### src/rtl/branch_predictor_pkg.sv
// Shared CPU types and defaults for the branch predictor slice.
// BpEntry is sized for the widest legal counter; narrower configs use the low bits.
package branch_predictor_pkg;

  typedef logic [31:0] Addr;
  typedef logic        Bool;
  typedef logic        Clock;

  localparam int unsigned ENTRIES_DEF  = 16;
  localparam int unsigned CTR_BITS_DEF = 2;
  localparam int unsigned CTR_MAX      = 4;

  typedef struct packed {
    Bool                valid;
    Addr                tag;
    Addr                target;
    logic [CTR_MAX-1:0] ctr;
  } BpEntry;

  // Tag is kept right-justified so it compares as a full Addr.
  function automatic Addr pc_tag(input Addr pc, input int unsigned idx_w);
    return pc >> (idx_w + 2);
  endfunction

endpackage

### src/rtl/branch_predictor_if.sv
// Fetch-lookup / execute-update / statistics bundle for the branch predictor.
interface branch_predictor_if
  import branch_predictor_pkg::*;
#(
  parameter int unsigned STAT_W = 32
);
  Addr               lookup_pc;
  Bool               predict_taken;
  Addr               predict_target;
  Bool               update_valid;
  Addr               update_pc;
  Bool               update_taken;
  Addr               update_target;
  Bool               update_mispredict;
  logic [STAT_W-1:0] stat_updates;
  logic [STAT_W-1:0] stat_mispredicts;

  modport master (
    output lookup_pc, update_valid, update_pc, update_taken, update_target, update_mispredict,
    input  predict_taken, predict_target, stat_updates, stat_mispredicts
  );

  modport slave (
    input  lookup_pc, update_valid, update_pc, update_taken, update_target, update_mispredict,
    output predict_taken, predict_target, stat_updates, stat_mispredicts
  );
endinterface

### src/rtl/branch_predictor_sat_counter.sv
// Saturating up/down counter used on the predictor update path.
module sat_counter #(
  parameter int unsigned CTR_BITS = 2
) (
  input  logic                i_inc,
  input  logic                i_dec,
  input  logic [CTR_BITS-1:0] i_value,
  output logic [CTR_BITS-1:0] o_value
);
  always_comb begin
    o_value = i_value;
    if (i_inc && !i_dec && (i_value != '1)) begin
      o_value = i_value + CTR_BITS'(1);
    end else if (i_dec && !i_inc && (i_value != '0)) begin
      o_value = i_value - CTR_BITS'(1);
    end
  end
endmodule

### src/rtl/branch_predictor.sv
// Direct-mapped branch target buffer with per-entry saturating direction counters.
// Lookup is combinational from the registered table; updates commit on the clock edge.
module branch_predictor
  import branch_predictor_pkg::*;
#(
  parameter int unsigned ENTRIES  = ENTRIES_DEF,
  parameter int unsigned CTR_BITS = CTR_BITS_DEF,
  parameter int unsigned STAT_W   = 32
) (
  input  Clock                clk,
  input  logic                rst_n,
  branch_predictor_if.slave   bus
);
  localparam int unsigned IDX_W = $clog2(ENTRIES);
  localparam logic [CTR_BITS-1:0] WEAK_TAKEN = CTR_BITS'(1) << (CTR_BITS - 1);

  BpEntry              r_tab [ENTRIES];
  logic                r_armed;
  logic [STAT_W-1:0]   r_stat_upd;
  logic [STAT_W-1:0]   r_stat_mis;

  logic [IDX_W-1:0]    w_lidx;
  logic [IDX_W-1:0]    w_uidx;
  BpEntry              w_lent;
  BpEntry              w_uent;
  Bool                 w_lhit;
  Bool                 w_uhit;
  logic [CTR_BITS-1:0] w_ctr_next;
  logic                w_unused;

  assign w_lidx = bus.lookup_pc[IDX_W+1:2];
  assign w_uidx = bus.update_pc[IDX_W+1:2];
  assign w_lent = r_tab[w_lidx];
  assign w_uent = r_tab[w_uidx];
  assign w_lhit = w_lent.valid && (w_lent.tag == pc_tag(bus.lookup_pc, IDX_W));
  assign w_uhit = w_uent.valid && (w_uent.tag == pc_tag(bus.update_pc, IDX_W));

  assign bus.predict_taken    = w_lhit && w_lent.ctr[CTR_BITS-1];
  assign bus.predict_target   = bus.predict_taken ? w_lent.target : '0;
  assign bus.stat_updates     = r_stat_upd;
  assign bus.stat_mispredicts = r_stat_mis;

  // Byte-offset bits and counter bits above CTR_BITS carry no information.
  assign w_unused = ^{bus.lookup_pc[1:0], bus.update_pc[1:0], w_lent.ctr, w_uent.ctr};

  sat_counter #(.CTR_BITS(CTR_BITS)) u_sat_counter (
    .i_inc   (bus.update_taken),
    .i_dec   (!bus.update_taken),
    .i_value (w_uent.ctr[CTR_BITS-1:0]),
    .o_value (w_ctr_next)
  );

  // r_armed stays low through the first edge after reset release so an
  // update presented on that edge is discarded.
  always_ff @(posedge clk or negedge rst_n) begin
    if (!rst_n) begin
      for (int unsigned i = 0; i < ENTRIES; i++) begin
        r_tab[i] <= '0;
      end
      r_armed    <= 1'b0;
      r_stat_upd <= '0;
      r_stat_mis <= '0;
    end else begin
      r_armed <= 1'b1;
      if (r_armed && bus.update_valid) begin
        r_stat_upd <= r_stat_upd + STAT_W'(1);
        if (bus.update_mispredict) begin
          r_stat_mis <= r_stat_mis + STAT_W'(1);
        end
        if (w_uhit) begin
          r_tab[w_uidx].ctr <= CTR_MAX'(w_ctr_next);
          if (bus.update_taken) begin
            r_tab[w_uidx].target <= bus.update_target;
          end
        end else if (bus.update_taken) begin
          r_tab[w_uidx] <= '{valid:  1'b1,
                             tag:    pc_tag(bus.update_pc, IDX_W),
                             target: bus.update_target,
                             ctr:    CTR_MAX'(WEAK_TAKEN)};
        end
      end
    end
  end
endmodule

### src/flat_wrapper.sv
// flat-port wrapper written by rule: the top's interface ports become plain ports
module branch_predictor_flat import branch_predictor_pkg::*;
#(
  parameter int unsigned ENTRIES  = ENTRIES_DEF,
  parameter int unsigned CTR_BITS = CTR_BITS_DEF,
  parameter int unsigned STAT_W   = 32
)
  (clk, rst_n, bus_lookup_pc, bus_update_valid, bus_update_pc, bus_update_taken, bus_update_target, bus_update_mispredict, bus_predict_taken, bus_predict_target, bus_stat_updates, bus_stat_mispredicts);
  branch_predictor_if #(.STAT_W(STAT_W)) bus_i ();
  input  Clock clk;
  input  logic rst_n;
  input wire logic [$bits(bus_i.lookup_pc)-1:0] bus_lookup_pc;
  input wire logic [$bits(bus_i.update_valid)-1:0] bus_update_valid;
  input wire logic [$bits(bus_i.update_pc)-1:0] bus_update_pc;
  input wire logic [$bits(bus_i.update_taken)-1:0] bus_update_taken;
  input wire logic [$bits(bus_i.update_target)-1:0] bus_update_target;
  input wire logic [$bits(bus_i.update_mispredict)-1:0] bus_update_mispredict;
  output wire logic [$bits(bus_i.predict_taken)-1:0] bus_predict_taken;
  output wire logic [$bits(bus_i.predict_target)-1:0] bus_predict_target;
  output wire logic [$bits(bus_i.stat_updates)-1:0] bus_stat_updates;
  output wire logic [$bits(bus_i.stat_mispredicts)-1:0] bus_stat_mispredicts;
  assign bus_i.lookup_pc = bus_lookup_pc;
  assign bus_i.update_valid = bus_update_valid;
  assign bus_i.update_pc = bus_update_pc;
  assign bus_i.update_taken = bus_update_taken;
  assign bus_i.update_target = bus_update_target;
  assign bus_i.update_mispredict = bus_update_mispredict;
  assign bus_predict_taken = bus_i.predict_taken;
  assign bus_predict_target = bus_i.predict_target;
  assign bus_stat_updates = bus_i.stat_updates;
  assign bus_stat_mispredicts = bus_i.stat_mispredicts;
  branch_predictor #(.ENTRIES(ENTRIES), .CTR_BITS(CTR_BITS), .STAT_W(STAT_W)) u_core (.clk(clk), .rst_n(rst_n), .bus(bus_i));
endmodule
### config.mk
export PLATFORM = asap7
export DESIGN_NAME = branch_predictor_flat
export DESIGN_NICKNAME = d
export VERILOG_FILES = /design/src/rtl/branch_predictor_pkg.sv /design/src/rtl/branch_predictor_if.sv /design/src/rtl/branch_predictor_sat_counter.sv /design/src/rtl/branch_predictor.sv /design/src/flat_wrapper.sv
export SDC_FILE = /design/constraint.sdc
export NUM_CORES = 2
export LEC_CHECK = 0
export ABC_AREA = 1
export BUFFER_PORTS_ARGS = -buffer_cell BUFx2_ASAP7_75t_R
export CAP_MARGIN = 20
export CELL_PAD_IN_SITES_DETAIL_PLACEMENT = 0
export CELL_PAD_IN_SITES_GLOBAL_PLACEMENT = 1
export CORE_MARGIN = 1
export CORE_UTILIZATION = 55
export CORNER = TC
export CTS_CLUSTER_SIZE = 25
export DETAILED_ROUTE_END_ITERATION = 8
export GPL_TIMING_DRIVEN = 0
export MAX_ROUTING_LAYER = M5
export PLACE_DENSITY_LB_ADDON = 0.12
export SLEW_MARGIN = 10
export SYNTH_ARGS = -nofsm -noshare
export SYNTH_HDL_FRONTEND = slang
export SYNTH_SLANG_ARGS = --single-unit
export TNS_END_PERCENT = 10
### constraint.sdc
# times in ps, capacitances in fF
create_clock -name clk -period 1240 [get_ports clk]
set_clock_uncertainty 20 [all_clocks]
set_input_delay 124 -clock clk [delete_from_list [all_inputs] [get_ports clk]]
set_output_delay 124 -clock clk [all_outputs]
set_load 2 [all_outputs]
==> metrics.md <==
| Metric | Value |
|---|---|
| Synth-to-Final Area Change | `10.7%` |
| Ys async rst share | `100%` |
| Inserted Diodes | `0` |
| Vias in the first global route | `64800` |
| Placed inst area | `1010 sq um` |
| Count of cell types in the netlist | `40` |
| Crit path DAT | `768 ps` |
| Hold Fails Final Rpt | `0` |
| Number of routed nets with antenna violations | `0` |
| Area of the multi-input gates | `477 sq um` |
| Post-Syn Area per Cell | `0.134 sq um` |
| Final setup fails | `0` |
| Leak | `729 nW` |
| CP Launch Type | `primary input` |
| Final Instance Area | `1040 sq um` |
| IO buf count | `171` |
| Crit share post-route | `73.6%` |
| Fmax | `1.10 GHz` |
| CP most frequent cell | `BUFx2` |
| Sw power | `0.956 mW` |
| # DRC | `0` |
| Total GRT Usage | `30.3%` |
| CP max stage delay | `58 ps` |
| FF-to-FF Start | `u_core.r_tab[175]$_DFFE_PN0P_` |
| Reg area | `395 sq um` |
| Cells along the critical path | `BUFx2 > INVx1 > BUFx2 > BUFx2 > BUFx2 > AO21x1 > AO21x1 > NAND2x1 > OAI21x1 > OAI21x1 > AOI211x1 > NAND2x1 > NOR2x1 > NAND2x2 > BUFx3 > NOR3x1 > BUFx2` |
| # IOs | `198` |
| # H-tree levels | `2` |
| Die height | `43.3 microns` |
| Area contributors post-synth | `DFFASRHQNx1 42%, AO21x1 17%, NOR2x1 8.6%` |
| Hold WC Path Type | `in -> reg` |
| Chip width | `43.3 microns` |
| WS Path Type | `in -> out` |
| Average routed wire per standard cell | `4.30 microns` |
| Slew @ Worst Pin | `217 ps` |
| Net Sw Frac | `34.4%` |
| Vias per std cell | `9.37` |
| Status | `complete, no violations` |
| Top-area cell type share of the netlist area | `42.0%` |
| M4 WL | `9250 microns` |
| Largest fanout on the critical path | `10` |
| Flop pwr share | `44.4%` |
| WL M2 | `11100 microns` |
| Most frequent cells in the layout | `1779 x AO21x1, 1042 x TIEHIx1, 1041 x DFFASRHQNx1, 927 x NOR2x1, 702 x NAND2x1` |
| GR M3 Demand/Resource | `42.8%` |
| Power density cells | `2670 nW/um^2` |
| Worst-Skew Late Latency | `124 ps` |
| Die area | `1880 sq um` |
| Seq cells post-synth | `1041` |
| Hold Crit Start | `bus_update_target[19]` |
| First-pass GRT wire length | `49800 microns` |
| Min Clock Period, post-route | `912 ps` |
| DP Cell Count | `8625` |
| Pint | `1.82 mW` |
| Crit path launch | `bus_lookup_pc[2]` |
| Worst path top cell family by delay | `buffers and inverters` |
| Clk slew on worst S/H paths | `21 ps` |
| Gpl congestion | `0.839` |
| Post-synthesis sequential area ratio | `42.0%` |
| FILL cells | `9484` |
| Max Transition Viols Final | `0` |
| Primary FF master, synth | `DFFASRHQNx1` |
| Crit-path slowest cell | `AOI211x1` |
| Detail Placement HPWL | `26800 microns` |
| Max_cap viols | `0` |
| Peak supply drop | `1.65 mV` |
| Synth area leader | `DFFASRHQNx1` |
| Final Instance Count excl. Fillers | `8735` |
| Clock power frac | `28.1%` |
| Gr busiest metal | `M2` |
| Total core area | `1690 sq um` |
| Router iterations before antenna repair | `5` |
| Yosys Warn Count | `1` |
| CTS max path bufs | `3` |
| Commonest non-fill, non-tap cell in the layout | `AO21x1` |
| Wirelength, routed | `37500 microns` |
| RSZ-0062 raised after global routing | `no` |
| Routed wl M3 | `16400 microns` |
| Layout cell share with drive strength beyond 1 | `17.5%` |
| Slew HR | `32.1%` |
| Clock sink total | `1041` |
| Largest net degree at the start of global routing | `93` |
| CTS root buf | `BUFx8` |
| Combinational share of power | `27.4%` |
| Via count | `81900` |
| M2 Use GR | `55.3%` |
| Mapped cell area | `939 sq um` |
| M4 Usage GRT | `15.0%` |
| Initial Utilization | `55.4%` |
| Total CTS buffers | `59` |
| Syn Inst Count | `7019` |
| CTS tree | `done` |
| CP endpoint kind | `output pin` |
| CP required | `1096 ps` |
| Iter 0 DRT Violations | `2548` |
| FP Rows | `152` |
| Layout Nets | `8409` |
| Final global-route overflow total | `0` |
| Worst path buffer plus inverter count | `7` |
-- power by group through the flow --
stage	clock (mW)	combinational [mW]	sequential (mW)
after floorplan	0	0.598	1.22
after global placement	0	0.723	1.29
after detailed placement	0	0.737	1.25
after CTS	0.771	0.740	1.23
after global routing	0.800	0.779	1.24
final	0.782	0.762	1.23
-- synth_stat cells, types with 2 or more instances --
cell type,count
OAI22x1,17
AND4x1,6
AND5x1,13
BUFx4f,13
AO221x1,5
AO32x1,11
NAND2x2,16
AND2x2,101
NAND2x1,702
BUFx2,445
OA21x2,401
AND3x1,111
AOI21x1,243
BUFx12f,14
INVx2,6
OR3x1,63
XOR2x2,53
NAND3x1,64
NOR2x2,2
NOR3x1,48
BUFx5,8
DFFASRHQNx1,1041
INVx3,2
OAI21x1,400
BUFx6f,24
OR2x2,3
INVx1,405
BUFx3,71
AO22x1,4
AO21x1,1779
NOR2x1,927
XNOR2x2,7
AOI22x1,7
-- per-stage QoR --
step	util [%]	TNS, ps	setup WS (ps)	total power [mW]	hold slack (ps)
2_1_floorplan	-	0	599	1.82	33.9
3_3_place_gp	59.5	-896041	-1106	2.02	36.2
3_5_place_dp	59.9	0	367	1.99	36.2
4_1_cts	61.4	0	365	2.74	1.21
5_1_grt	61.4	0	335	2.82	1.91
6_report	61.4	0	328	2.78	12.3
-- what timing repair did --
action                                  CTS  global route
setup buffers                             0             0
hold endpoints to repair                 42             0
endpoints found under the setup margin    0             0
hold buffers                              3             0
gates resized for setup                   0             0
-- routing by layer --
| metal | share of wire [%] | vias up |
|---|---|---|
| M3 | 44 | 11000 |
| M4 | 25 | 938 |
| M7 | 0 | - |
| M1 | - | 24900 |
| M2 | 30 | 45000 |
| M5 | 2.0 | 0 |
| M6 | 0 | 0 |
-- final timing paths --
kind | to | slack [ps] | cells after the start
worst max register to register | u_core.r_tab[59]$_DFFE_PN0P_ | 646 | 15
min in group asynchronous | u_core.r_tab[945]$_DFFE_PN0P_ | 23 | 3
worst min register to register | u_core.r_tab[827]$_DFFE_PN0P_ | 36 | 1
worst max-delay path | bus_predict_target[9] | 328 | 17
max in group asynchronous | u_core.r_tab[708]$_DFFE_PN0P_ | 801 | 7
worst min-delay path | u_core.r_tab[851]$_DFFE_PN0P_ | 12 | 2
-- flip-flops by register name, summed over array words and instances, names as in the netlist --
signal,flops
u_core.r_armed,1
u_core.r_tab,976
u_core.bus.stat_mispredicts,32
u_core.bus.stat_updates,32
-- area by class of cell --
type | count | share of cell area (%)
multi-input combinational | 4987 | 45.9
sequential | 1041 | 38.0
buffer | 575 | 4.65
tie | 1042 | 4.39
clock buffer | 90 | 2.25
timing repair buffer | 187 | 1.78
inverter | 415 | 1.77
tap | 381 | 1.07
clock inverter | 17 | 0.196
-- cell families (layout without fill, tap and decap cells) --
| kind of cell | Yosys count | count (layout) | synth area share, % |
|---|---|---|---|
| AO/OA/AOI/OAI | 2869 | 2869 | 29.6 |
| XOR/XNOR | 60 | 60 | 1.03 |
| buffers and inverters | 990 | 1284 | 7.10 |
| flip-flops | 1041 | 1041 | 42.0 |
| other | 1 | 1042 | 0.00466 |
| AND/OR/NAND/NOR | 2058 | 2058 | 20.2 |
(Power assumes the default switching activity.)
